===== src/rtl/xxx_seq_ctrl_pkg.sv =====
// ---------------------------------------------------------------------------
// xxx_seq_pkg
// Shared definitions for the FFT front-end sequencing controller:
//   - seq_state_t : controller phase encoding (IDLE/WARMUP/ACTIVE/COOLDOWN)
//   - DEF_*       : default parameter values
//   - phase_cnt_w : width of the warm-up/cool-down phase counter
//   - frame_cnt_w : width of the modulo-FRAME_LEN frame counter
// ---------------------------------------------------------------------------
package xxx_seq_pkg;

  typedef enum logic [1:0] {
    IDLE     = 2'd0,
    WARMUP   = 2'd1,
    ACTIVE   = 2'd2,
    COOLDOWN = 2'd3
  } seq_state_t;

  localparam int DEF_NUM_CH     = 4;
  localparam int DEF_WARMUP_CYC = 2;
  localparam int DEF_COOL_CYC   = 2;
  localparam int DEF_FRAME_LEN  = 64;

  // One counter serves both timed phases, so it must hold the larger load.
  function automatic int phase_cnt_w(input int warm, input int cool);
    int m;
    m = (warm > cool) ? warm : cool;
    return $clog2(m) + 1;
  endfunction

  function automatic int frame_cnt_w(input int len);
    return (len > 1) ? $clog2(len) : 1;
  endfunction

endpackage


===== src/rtl/xxx_seq_ctrl_frame_cnt.sv =====
// ---------------------------------------------------------------------------
// xxx_frame_cnt
// Modulo-FRAME_LEN counter that tracks the position inside a frame while the
// controller is ACTIVE and flags the final valid cycle of each frame.
// Ports:
//   clk_cg_i : domain clock
//   rst_i    : asynchronous active-high reset
//   clr      : synchronous clear (wins over en)
//   en       : count enable, high on every valid cycle
//   last     : high while en and the counter sits on FRAME_LEN-1
// ---------------------------------------------------------------------------
module xxx_frame_cnt
  import xxx_seq_pkg::*;
#(
  parameter int FRAME_LEN = DEF_FRAME_LEN
) (
  input  logic clk_cg_i,
  input  logic rst_i,
  input  logic clr,
  input  logic en,
  output logic last
);

  localparam int FW = frame_cnt_w(FRAME_LEN);
  localparam logic [FW-1:0] LAST_VAL = FW'(FRAME_LEN - 1);

  logic [FW-1:0] fcnt;

  always_ff @(posedge clk_cg_i or posedge rst_i) begin
    if (rst_i) begin
      fcnt <= '0;
    end else if (clr) begin
      fcnt <= '0;
    end else if (en) begin
      fcnt <= (fcnt == LAST_VAL) ? '0 : fcnt + FW'(1);
    end
  end

  assign last = en & (fcnt == LAST_VAL);

endmodule


===== src/rtl/xxx_seq_ctrl.sv =====
// ---------------------------------------------------------------------------
// xxx_seq_ctrl
// Front-end sequencing controller for the FFT datapath. Opens the downstream
// clock gate, waits WARMUP_CYC cycles, then asserts per-channel data valid on
// the mask captured at activation, pulses frame_last_o every FRAME_LEN valid
// cycles, and keeps the clock running for COOL_CYC cycles after enable drops.
// Ports:
//   clk_cg_i       : free-running clock, upstream of the ICG
//   rst_i          : asynchronous active-high reset
//   dft_tm_i       : test mode, forces enb_cg_o high
//   xxx_en_i       : level enable request
//   ch_mask_i      : channel select, captured on activation
//   enb_cg_o       : clock-gate enable for downstream ICG cells
//   xxx_dt_valid_o : per-channel data valid
//   frame_last_o   : pulse on the last valid cycle of each frame
//   busy_o         : controller not idle
// ---------------------------------------------------------------------------
module xxx_seq_ctrl
  import xxx_seq_pkg::*;
#(
  parameter int NUM_CH     = DEF_NUM_CH,
  parameter int WARMUP_CYC = DEF_WARMUP_CYC,
  parameter int COOL_CYC   = DEF_COOL_CYC,
  parameter int FRAME_LEN  = DEF_FRAME_LEN
) (
  input  logic              clk_cg_i,
  input  logic              rst_i,
  input  logic              dft_tm_i,
  input  logic              xxx_en_i,
  input  logic [NUM_CH-1:0] ch_mask_i,
  output logic              enb_cg_o,
  output logic [NUM_CH-1:0] xxx_dt_valid_o,
  output logic              frame_last_o,
  output logic              busy_o
);

  localparam int CNT_W = phase_cnt_w(WARMUP_CYC, COOL_CYC);
  localparam logic [CNT_W-1:0] WARM_LOAD = CNT_W'(WARMUP_CYC - 1);
  localparam logic [CNT_W-1:0] COOL_LOAD = CNT_W'(COOL_CYC - 1);

  seq_state_t        state_q, state_d;
  logic [CNT_W-1:0]  cnt_q, cnt_d;
  logic [NUM_CH-1:0] mask_q, mask_d;

  logic is_active;
  logic frame_clr;
  logic frame_last;
  logic start_req;

  // A request with an empty mask would produce a warm-up with nothing to
  // enable, so it is treated as no request at all.
  assign start_req = xxx_en_i & (|ch_mask_i);

  always_ff @(posedge clk_cg_i or posedge rst_i) begin
    if (rst_i) begin
      state_q <= IDLE;
      cnt_q   <= '0;
      mask_q  <= '0;
    end else begin
      state_q <= state_d;
      cnt_q   <= cnt_d;
      mask_q  <= mask_d;
    end
  end

  always_comb begin
    state_d = state_q;
    cnt_d   = cnt_q;
    mask_d  = mask_q;
    case (state_q)
      IDLE: begin
        if (start_req) begin
          state_d = WARMUP;
          cnt_d   = WARM_LOAD;
          mask_d  = ch_mask_i;
        end
      end
      WARMUP: begin
        // Aborting warm-up skips cool-down: no valid data ever left.
        if (!xxx_en_i) begin
          state_d = IDLE;
          cnt_d   = '0;
        end else if (cnt_q == '0) begin
          state_d = ACTIVE;
        end else begin
          cnt_d = cnt_q - CNT_W'(1);
        end
      end
      ACTIVE: begin
        if (!xxx_en_i) begin
          state_d = COOLDOWN;
          cnt_d   = COOL_LOAD;
        end
      end
      COOLDOWN: begin
        // A fresh request restarts warm-up rather than finishing the flush.
        if (start_req) begin
          state_d = WARMUP;
          cnt_d   = WARM_LOAD;
          mask_d  = ch_mask_i;
        end else if (cnt_q == '0) begin
          state_d = IDLE;
        end else begin
          cnt_d = cnt_q - CNT_W'(1);
        end
      end
      default: begin
        state_d = IDLE;
        cnt_d   = '0;
        mask_d  = '0;
      end
    endcase
  end

  assign is_active = (state_q == ACTIVE);

  // Hold the frame position at zero outside ACTIVE and on the exit edge, so a
  // re-activation always starts a fresh frame.
  assign frame_clr = !is_active || (state_d != ACTIVE);

  xxx_frame_cnt #(
    .FRAME_LEN (FRAME_LEN)
  ) u_frame_cnt (
    .clk_cg_i (clk_cg_i),
    .rst_i    (rst_i),
    .clr      (frame_clr),
    .en       (is_active),
    .last     (frame_last)
  );

  assign busy_o         = (state_q == WARMUP) || (state_q == ACTIVE) || (state_q == COOLDOWN);
  assign xxx_dt_valid_o = is_active ? mask_q : '0;
  assign frame_last_o   = frame_last;

  // Combinational so the downstream clock starts in the same cycle as the
  // request; reset masks everything but test mode.
  assign enb_cg_o = dft_tm_i | (~rst_i & (xxx_en_i | busy_o));

endmodule


===== config.mk =====
export PLATFORM = ihp-sg13g2
export DESIGN_NAME = xxx_seq_ctrl
export DESIGN_NICKNAME = d
export VERILOG_FILES = /design/src/rtl/xxx_seq_ctrl_pkg.sv /design/src/rtl/xxx_seq_ctrl_frame_cnt.sv /design/src/rtl/xxx_seq_ctrl.sv
export SDC_FILE = /design/constraint.sdc
export NUM_CORES = 1
export LEC_CHECK = 0
export BUFFER_PORTS_ARGS = -buffer_cell sg13g2_buf_2
export CORE_AREA = 20 20 83 86
export DETAILED_ROUTE_END_ITERATION = 7
export DIE_AREA = 0 0 103 106
export PLACE_DENSITY = 0.53
export SLEW_MARGIN = 20
export SYNTH_ARGS = -nofsm -noshare
export SYNTH_HDL_FRONTEND = slang
export SYNTH_HIERARCHICAL = 1
export SYNTH_SLANG_ARGS = --single-unit

===== constraint.sdc =====
create_clock -name clk_cg_i -period 1.2 [get_ports clk_cg_i]
set_clock_uncertainty 0.15 [all_clocks]
set_input_delay 0.06 -clock clk_cg_i [delete_from_list [all_inputs] [get_ports clk_cg_i]]
set_output_delay 0.06 -clock clk_cg_i [all_outputs]
set_load 0.02 [all_outputs]

==> results of run 1 <==
worst max path at each step:
stage               slack, ns                              end
finish                   0.04                     frame_last_o
global route            -0.04                     frame_last_o
CTS                      0.01                     frame_last_o
detailed placement       0.11  u_frame_cnt/fcnt[5]$_DFFE_PP0P_
global placement         0.17  u_frame_cnt/fcnt[5]$_DFFE_PP0P_
floorplan               0.006  u_frame_cnt/fcnt[5]$_DFFE_PP0P_
area by class of cell:
type                       count  area, µm²
timing repair buffer          27        290
fill                         241       2110
clock buffer                   3       27.2
multi-input combinational     59        601
sequential                    14        688
inverter                      10       54.4
flip-flops by register name (all words and copies together), names as in the netlist:
| signal | cells |
|---|---|
| mask_q | 4 |
| cnt_q | 2 |
| u_frame_cnt/fcnt | 6 |
| state_q | 2 |
stage by stage:
stage	instance area (µm²)	utilization, %
floorplan	1340	-
global placement	1500	39.8
CTS	1640	43.5
global route	1660	44.0
finish	1660	44.0
detailed placement	1500	39.8
power breakdown:
group | total, mW | internal, mW | switching (mW)
clock network | 0.144 | 0.0505 | 0.0936
logic | 0.459 | 0.207 | 0.252
registers | 0.842 | 0.791 | 0.0507
total | 1.45 | 1.05 | 0.397
worst max-delay path, cell delays in order (launching register included):
cell      delay [ns]
dfrbpq_1        0.20
nor2b_2         0.11
and4_1          0.15
and3_1          0.12
and2_1          0.11
buf_8           0.08
metal layers:
metal	part of all wire (%)	global-route usage (%)	wire [µm]	vias up
Metal1	-	-	-	351
Metal5	0	0	0	-
Metal4	0.28	0	7	0
Metal2	61	8.55	1490	291
Metal3	39	5.07	963	6
cells in the mapped netlist, types with 2 or more instances:
library cell / number / share of area, %
nor2_1: 9 / 4.9
xnor2_1: 3 / 3.2
nand2_1: 4 / 2.2
xor2_1: 2 / 2.2
dfrbpq_1: 14 / 51
o21ai_1: 9 / 6.1
and2_1: 7 / 4.7
mux2_1: 2 / 2.7
inv_1: 10 / 4.0
nor2b_1: 3 / 2.0
nand4_1: 2 / 1.6
nand3_1: 7 / 4.7
what timing repair did:
action / 4_1_cts / 5_1_grt
endpoints found under the hold margin: 5 / 0
setup endpoints to repair: 1 / 7
setup buffers: 2 / 1
gates resized for setup: 2 / 3
pin swaps: 1 / 0
hold buffers: 5 / 0
kinds of logic after synthesis:
kind of cell	Yosys count	synth area share (%)
and+or+nand+nor	41	28.7
xor gates and xnor gates	5	5.40
DFF	14	51.0
buffers and inverters	11	4.59
muxes	2	2.70
AOI/OAI and AO/OA	11	7.55
cells in the final DEF, fill, tap and decap left out, types with 2 or more instances in the layout:
cell type / instances
nor2_1: 9
buf_2: 17
nor2b_1: 3
nand2_1: 3
xor2_1: 2
xnor2_1: 3
dfrbpq_1: 13
nand4_1: 2
buf_1: 6
and2_1: 7
dlygate4sd3_1: 5
mux2_1: 2
inv_1: 10
nand3_1: 7
o21ai_1: 9
==> results.py, run 1 <==
metrics = {
    "sta": {
        "max_freq_mhz": 861,
        "worst_pin_slew_ns": 0.239,
        "number_of_max_fanout_violations_in_the_final_report": 0,
        "grt_setup_unrepaired": "true",
        "layout_worst_path_cycle_share_pct": 96.8,
        "fin_tns_setup_ns": 0,
        "final-hold-violation-count": 0,
        "slew_viol_final": 0,
        "final.setup.worst_slack_ns": 0.0380,
        "setup_viol": 0,
        "timing.slew.headroom_pct": 90.5,
        "hold_ws_ns": 0.0824,
        "period_needed_ns": 1.16,
    },
    "critical_path": {
        "worstSetupEndpointType": "primary output",
        "critical_path.reg2reg.startpoint": "state_q[1]$_DFF_PP0_",
        "kind_of_start_point_of_the_critical_path": "flop",
        "critical_path.max_fanout": 2,
        "cp_data_arrival_time_ns": 0.95,
        "criticalPathCategory": "reg2out",
        "crit_start": "state_q[1]$_DFF_PP0_",
        "worst-r2r-setup-slack_ns": 0.09,
        "worstPathRequired_ns": 0.99,
        "worstReg2RegEnd": "u_frame_cnt/fcnt[5]$_DFFE_PP0P_",
        "r2r.worst_path.cells": 5,
    },
    "placed_design": {
        "place.gp.congestion": 0.491,
        "placement.io_buffers": 14,
        "dp_cells": 102,
        "detailedPlace.worstSlack_ns": 0.113,
        "place_hpwl_mm": 1.82,
    },
    "run_status": {
        "status": "complete, no violations",
    },
    "floorplanning": {
        "initial_core_util_pct": 35.6,
        "fp.dieArea_um2": 10900,
        "tapCellCount": 0,
        "fp-row-count": 16,
        "design.core.area_um2": 3770,
        "die_height_um": 106,
        "die_wd_um": 103,
        "io-pin-count": 15,
    },
    "finish": {
        "drive_above_1_share_pct": 21.2,
        "nNetsFinal": 123,
        "diodes": 0,
        "syn_to_final_growth_pct": 23.5,
        "instances_no_fill": 113,
    },
    "yosys": {
        "post_synth_inst_count": 84,
        "synth_sequential_area_ratio_pct": 51.0,
        "synthesis.nets": 92,
        "netlist-cell-type-count": 24,
        "synth_ff_type": "dfrbpq_1",
        "yosys_register_bits": 14,
        "syn_area_per_cell_um2": 16.0,
        "synthesis.area_um2": 1340,
        "synthesis.yosys.warnings": 4,
    },
    "clocking": {
        "longest_clk_path_bufs": 2,
        "cts_htree_levels": 1,
        "cts_tree": "done",
        "cts-buffers-inserted": 3,
        "insertion_delay_ns": 0.18,
        "clock_sink_count": 14,
        "clkSlewWorstSetupHoldPaths_ns": 0.08,
        "clockRootBuffer": "buf_2",
    },
    "power": {
        "cellPowerDensity_nw_per_um2": 871,
        "total_power_mw": 1.45,
        "ir_drop_v": 0.0100,
        "static-leakage-power_nw": 139,
    },
    "global_routing": {
        "grt_max_degree": 9,
        "initial_antenna_violation_count": 0,
        "first_global_vias": 651,
        "grt-ovfl-total": 0,
        "grt_pass1_wl_mm": 3.89,
        "grt_usage_pct": 3.28,
    },
    "detailed_routing": {
        "dr.first_iter.drc_count": 44,
        "final_antenna_net_count": 0,
        "detailroute.via_count": 648,
        "postRouteWirelength_mm": 2.47,
        "routed_wire_length_per_instance_um": 21.8,
        "length_of_the_first_detailed_routing_pass_in_iterations": 4,
        "drcViolationCount": 0,
        "viasPerCell": 5.73,
    },
    "min_path": {
        "hold_path.class": "in2async",
    },
    "run": {
        "maxCapViolCount": 0,
    },
}
Note: power is estimated with default switching activity, not from simulation.
==> run 2, diff against run 1 <==
==> constraint.sdc (replaced) <==
create_clock -name clk_cg_i -period 1.2 [get_ports clk_cg_i]
set_clock_uncertainty 0.15 [all_clocks]
set_input_delay 0 -clock clk_cg_i [delete_from_list [all_inputs] [get_ports clk_cg_i]]
set_output_delay 0 -clock clk_cg_i [all_outputs]
set_load 0.02 [all_outputs]
==> run 2 against run 1 <==
  * First-iteration DRC count shrank 50%
  * Cell count grew 0.88%
  * Power shrank 1.6%
  * Largest cell class unchanged
==> results.py, run 2 (synthesis results as in run 1) <==
metrics = {
    "floorplanning": {
        "fp-row-count": 16,
        "die_wd_um": 103,
        "fp.dieArea_um2": 10900,
        "tapCellCount": 0,
        "io-pin-count": 15,
        "design.core.area_um2": 3770,
        "die_height_um": 106,
        "initial_core_util_pct": 35.6,
    },
    "power": {
        "ir_drop_v": 0.00873,
        "total_power_mw": 1.42,
        "pwr-share-clk_pct": 9.9,
        "static-leakage-power_nw": 139,
        "power.sequential.fraction_pct": 59.5,
        "combPwrFrac_pct": 30.6,
        "cell_internal_power_dissipation_mw": 1.03,
        "share_of_total_power_consumed_by_net_switching_pct": 27.2,
        "cellPowerDensity_nw_per_um2": 866,
        "power_switching_mw": 0.387,
    },
    "detailed_routing": {
        "length_of_the_first_detailed_routing_pass_in_iterations": 4,
        "detailroute.via_count": 632,
        "drcViolationCount": 0,
        "dr.first_iter.drc_count": 22,
        "wl_metal4_um": 18,
        "final_antenna_net_count": 0,
        "viasPerCell": 5.54,
        "routed_wire_length_per_instance_um": 20.4,
        "wl_metal3_um": 902,
        "postRouteWirelength_mm": 2.33,
        "drt-metal2-wl_mm": 1.41,
    },
    "finish": {
        "finalCoreUtilization_pct": 43.5,
        "diodes": 0,
        "nNetsFinal": 124,
        "max_flop_register": "u_frame_cnt/fcnt",
        "most-common-layout-cells": "buf_2, dfrbpq_1, inv_1",
        "syn_to_final_growth_pct": 22.1,
        "largest_register_ffs": 6,
        "finalInstanceArea_um2": 1640,
        "drive_above_1_share_pct": 19.3,
        "final.fill_count": 248,
        "biggestRegsByFlops": "u_frame_cnt/fcnt x6, mask_q x4",
        "most_common_library_cell_in_the_layout_ignoring_fill_and_taps": "buf_2",
    },
    "critical_path": {
        "critPathSlowestCell": "dfrbpq_2",
        "kind_of_start_point_of_the_critical_path": "flop",
        "cp_data_arrival_time_ns": 0.97,
        "worst_path_largest_cell_delay_ns": 0.20,
        "worstSetupEndpointType": "primary output",
        "worstPathRequired_ns": 1.05,
        "critical_path.max_fanout": 4,
        "worstPathCellList": "nor2b_2 -> and4_1 -> and3_1 -> and2_1 -> buf_2",
        "criticalPathCategory": "reg2out",
    },
    "clocking": {
        "clockRootBuffer": "buf_2",
        "insertion_delay_ns": 0.17,
        "clkSlewWorstSetupHoldPaths_ns": 0.08,
        "clock_sink_count": 14,
        "cts-buffers-inserted": 3,
        "cts_htree_levels": 1,
        "cts_tree": "done",
        "longest_clk_path_bufs": 2,
    },
    "placed_design": {
        "place_hpwl_mm": 1.77,
        "placed_area_um2": 1490,
        "placement.io_buffers": 14,
        "place.gp.congestion": 0.492,
    },
    "sta": {
        "worst_pin_slew_ns": 0.227,
        "final-hold-violation-count": 0,
        "slew_viol_final": 0,
        "timing.slew.headroom_pct": 90.9,
        "max_freq_mhz": 891,
        "layout_worst_path_cycle_share_pct": 93.5,
        "setup_viol": 0,
        "number_of_max_fanout_violations_in_the_final_report": 0,
        "period_needed_ns": 1.12,
    },
    "global_routing": {
        "initial_antenna_violation_count": 0,
        "first_global_vias": 643,
        "grt_pass1_wl_mm": 3.72,
        "grt_usage_pct": 3.10,
        "grt_max_degree": 9,
        "grt-ovfl-total": 0,
    },
    "run": {
        "maxCapViolCount": 0,
    },
    "run_status": {
        "status": "complete, no violations",
    },
    "min_path": {
        "hold_path.class": "in2async",
    },
}
## run 2: final cells by class
cell class                      instances  area (µm²)  area share (%)
Sequential cell                        14         689            42.0
Timing Repair Buffer                   28         274            16.7
Inverter                               10        54.4            3.31
Clock buffer                            3        27.2            1.66
Multi-Input combinational cell         59         597            36.4
## run 2: critical path, delay by kind of cell (launching register included)
| family | cells | cell delay (ns) |
|---|---|---|
| AND/OR/NAND/NOR | 4 | 0.50 |
| flip-flops | 1 | 0.20 |
| buffers and inverters | 1 | 0.09 |
## run 2: stage by stage
step | instances | hold WS (ns) | setup WS (ns) | TNS, ns
after floorplan | 84 | -0.0512 | 0.00622 | 0
after global placement | 101 | 0.0287 | 0.0851 | 0
after detailed placement | 101 | 0.0294 | 0.0458 | 0
after CTS | 111 | 0.0223 | 0.0185 | 0
after global routing | 114 | 0.0458 | -0.000965 | -0.000965
final | 114 | 0.0281 | 0.0782 | 0
## run 2: what timing repair did
| item | in CTS | in global routing |
|---|---|---|
| endpoints found under the hold margin | 10 | 0 |
| hold buffers | 5 | 0 |
| resized for setup | 1 | 1 |
| setup buffers | 2 | 3 |
| setup endpoints to repair | 1 | 1 |
| pin swaps | 0 | 1 |
## run 2: path summary, 6_finish.rpt
check	startpoint	to	slack (ns)	depth (start not counted)
worst max-delay path	state_q[1]$_DFF_PP0_	frame_last_o	0.08	5
worst min-delay path	rst_i	u_frame_cnt/fcnt[4]$_DFFE_PP0P_	0.03	2
worst max register to register	state_q[1]$_DFF_PP0_	mask_q[1]$_DFFE_PP0P_	0.08	4
worst min register to register	mask_q[3]$_DFFE_PP0P_	mask_q[3]$_DFFE_PP0P_	0.16	2
max in group asynchronous	rst_i	mask_q[2]$_DFFE_PP0P_	0.80	2
min in group clk_cg_i	dft_tm_i	enb_cg_o	0.06	4
## run 2: per-layer routing
| layer | up-vias | part of all wire, % | GRT usage (%) |
|---|---|---|---|
| Metal3 | 9 | 39 | 4.67 |
| Metal2 | 270 | 60 | 8.28 |
| Metal4 | 0 | 0.77 | 0 |
| Metal1 | 353 | - | - |
| Metal5 | - | 0 | 0 |
## run 2: power by group through the flow
stage / registers, mW / clock network (mW) / logic [mW]
after floorplan: 0.849 / 0 / 0.289
after global placement: 0.867 / 0 / 0.403
after detailed placement: 0.866 / 0 / 0.401
after CTS: 0.844 / 0.145 / 0.430
after global routing: 0.855 / 0.158 / 0.487
final: 0.845 / 0.141 / 0.435
==> run 3, diff against run 2 <==
--- a/config.mk
+++ b/config.mk
@@ -13,5 +13,4 @@
 export SLEW_MARGIN = 20
 export SYNTH_ARGS = -nofsm -noshare
 export SYNTH_HDL_FRONTEND = slang
-export SYNTH_HIERARCHICAL = 1
 export SYNTH_SLANG_ARGS = --single-unit
==> run 3 against run 2 <==
  * Fmax increased by 3.0%
  * Global-route usage hardly changed
  * Combinational power decreased by 9.4%
  * Cell count is 5.3% lower
  * Critical path type unchanged
  * Largest cell class unchanged
==> results.py, run 3 <==
metrics = {
    "sta": {
        "worst_pin_slew_ns": 0.294,
        "hold_ws_ns": 0.0573,
        "max_freq_mhz": 918,
        "period_needed_ns": 1.09,
        "final-hold-violation-count": 0,
        "number_of_max_fanout_violations_in_the_final_report": 0,
        "timing.slew.headroom_pct": 88.3,
        "fin_tns_setup_ns": 0,
        "layout_worst_path_cycle_share_pct": 90.8,
        "slew_viol_final": 0,
        "setup_viol": 0,
        "grt_setup_unrepaired": "false",
        "final.setup.worst_slack_ns": 0.111,
    },
    "finish": {
        "syn_to_final_growth_pct": 20.0,
        "instances_no_fill": 108,
        "diodes": 0,
        "final.fill_count": 244,
        "biggestRegsByFlops": "u_frame_cnt.fcnt x6, mask_q x4",
        "seqCellArea_um2": 686,
        "drive_above_1_share_pct": 18.5,
        "most_common_library_cell_in_the_layout_ignoring_fill_and_taps": "buf_2",
        "most-common-layout-cells": "buf_2, dfrbpq_1, inv_1, nor2_1, o21ai_1",
        "nNetsFinal": 118,
        "largest_register_ffs": 6,
        "multiInputGateArea_um2": 561,
        "max_flop_register": "u_frame_cnt.fcnt",
        "finalInstanceArea_um2": 1590,
        "finalCoreUtilization_pct": 42.1,
    },
    "global_routing": {
        "initial_antenna_violation_count": 0,
        "grt_max_degree": 9,
        "grt_usage_pct": 3.05,
        "first_global_vias": 637,
        "grt-ovfl-total": 0,
        "grt_pass1_wl_mm": 3.66,
    },
    "yosys": {
        "synth_top_cells_by_count": "dfrbpq_1, inv_1, nor2_1",
        "yosysMostFrequentCell": "dfrbpq_1",
        "post_synthesis_compound_gate_area_fraction_pct": 7.68,
        "yosysTopAreaCellShare_pct": 51.9,
        "synthesis.nets": 91,
        "syn_area_per_cell_um2": 15.9,
        "post_synth_and_or_nand_nor_area_fraction_pct": 27.8,
        "largest_family_of_logic_cells_by_synthesized_area": "simple AND/OR/NAND/NOR gates",
        "synthesis.area_um2": 1320,
        "synth_area_leaders": "dfrbpq_1, o21ai_1, nor2_1, nand3_1, inv_1",
        "synth.mux.area_fraction_pct": 1.37,
        "synth_sequential_area_ratio_pct": 51.9,
        "synthXorXnorAreaFrac_pct": 5.49,
        "yosys_register_bits": 14,
        "synthesis.yosys.warnings": 1,
        "synth.largest_area_cell": "dfrbpq_1",
        "synth_ff_type": "dfrbpq_1",
        "netlist-cell-type-count": 25,
        "post_synth_inst_count": 83,
    },
    "floorplanning": {
        "die_height_um": 106,
        "fp.dieArea_um2": 10900,
        "fp-row-count": 16,
        "design.core.area_um2": 3770,
        "tapCellCount": 0,
        "die_wd_um": 103,
        "initial_core_util_pct": 35.0,
        "io-pin-count": 15,
    },
    "critical_path": {
        "worstPathCellList": "nor2b_2 -> and3_1 -> buf_2",
        "path_buf_inv": 1,
        "worstSetupEndpointType": "primary output",
        "kind_of_start_point_of_the_critical_path": "flop",
        "cp_top_family": "simple AND/OR/NAND/NOR gates",
        "worst_path_largest_cell_delay_ns": 0.27,
        "critical_path.max_fanout": 8,
        "critPathSlowestCell": "dfrbpq_1",
        "cp_data_arrival_time_ns": 0.94,
        "worstPathRequired_ns": 1.05,
        "criticalPathCategory": "reg2out",
    },
    "clocking": {
        "insertion_delay_ns": 0.17,
        "cts_htree_levels": 1,
        "longest_clk_path_bufs": 2,
        "cts-buffers-inserted": 3,
        "clkSlewWorstSetupHoldPaths_ns": 0.08,
        "clock_sink_count": 14,
        "cts_tree": "done",
        "number_of_gates_given_a_new_drive_strength_after_cts": 0,
        "clockRootBuffer": "buf_2",
    },
    "detailed_routing": {
        "routed_wire_length_per_instance_um": 20.6,
        "final_antenna_net_count": 0,
        "viasPerCell": 5.76,
        "wl_metal4_um": 19,
        "postRouteWirelength_mm": 2.22,
        "detailroute.via_count": 622,
        "length_of_the_first_detailed_routing_pass_in_iterations": 4,
        "wl_metal3_mm": 1.08,
        "drcViolationCount": 0,
        "dr.first_iter.drc_count": 20,
        "drt-metal2-wl_mm": 1.13,
    },
    "placed_design": {
        "detailedPlace.worstSlack_ns": 0.163,
        "place_hpwl_mm": 1.72,
        "place.gp.congestion": 0.499,
        "placement.io_buffers": 14,
        "dp_cells": 98,
        "placed_area_um2": 1460,
    },
    "min_path": {
        "hold_path.class": "in2out",
    },
    "power": {
        "cellPowerDensity_nw_per_um2": 882,
        "static-leakage-power_nw": 141,
        "power_switching_mw": 0.376,
        "pwr-share-clk_pct": 10.0,
        "combPwrFrac_pct": 28.1,
        "cell_internal_power_dissipation_mw": 1.02,
        "total_power_mw": 1.40,
        "ir_drop_v": 0.00438,
        "share_of_total_power_consumed_by_net_switching_pct": 26.8,
        "power.sequential.fraction_pct": 61.9,
    },
    "run_status": {
        "status": "complete, no violations",
    },
    "run": {
        "maxCapViolCount": 0,
    },
}
run 3: layer usage:
| layer | up-vias | global-route usage (%) | part of all wire, % |
|---|---|---|---|
| Metal3 | 6 | 5.37 | 48 |
| Metal5 | - | 0 | 0 |
| Metal2 | 280 | 7.08 | 51 |
| Metal1 | 336 | - | - |
| Metal4 | 0 | 0 | 0.86 |
run 3: layout make-up:
class	count	area share, %
Multi-Input combinational cell	56	35.3
Inverter	11	3.77
Sequential cell	14	43.2
Timing Repair Buffer	24	16.0
Clock buffer	3	1.71
run 3: final timing paths:
path / from / to / slack (ns) / cells past startpoint
hold / removal: dft_tm_i / enb_cg_o / 0.06 / 4
setup reg to reg: state_q[1]$_DFF_PP0_ / u_frame_cnt.fcnt[5]$_DFF_PP0_ / 0.15 / 3
max in group asynchronous: rst_i / u_frame_cnt.fcnt[0]$_DFF_PP0_ / 0.31 / 4
setup / recovery: state_q[1]$_DFF_PP0_ / frame_last_o / 0.11 / 3
hold reg to reg: mask_q[1]$_DFFE_PP0P_ / mask_q[1]$_DFFE_PP0P_ / 0.16 / 2
min in group asynchronous: rst_i / mask_q[2]$_DFFE_PP0P_ / 0.38 / 3
run 3: kinds of logic after synthesis:
group	after synthesis
mux	1
simple gates	39
compound gates	11
xor+xnor	5
flops	14
buf+inv	13
run 3: power groups by stage:
stage | combinational, mW | clock, mW | sequential, mW
floorplan | 0.287 | 0 | 0.864
global placement | 0.387 | 0 | 0.878
detailed placement | 0.386 | 0 | 0.880
CTS | 0.400 | 0.148 | 0.864
global route | 0.440 | 0.164 | 0.876
finish | 0.394 | 0.140 | 0.866
run 3: what timing repair did:
action,in CTS,in global routing
hold endpoints to repair,11,0
setup endpoints to repair,0,1
setup buffers,0,1
hold buffers,6,0
run 3: worst register-to-register path, stage by stage, from the launching register on:
cell	delay (ns)
dfrbpq_1	0.27
nand3b_1	0.30
nor2_1	0.11
mux2_1	0.12
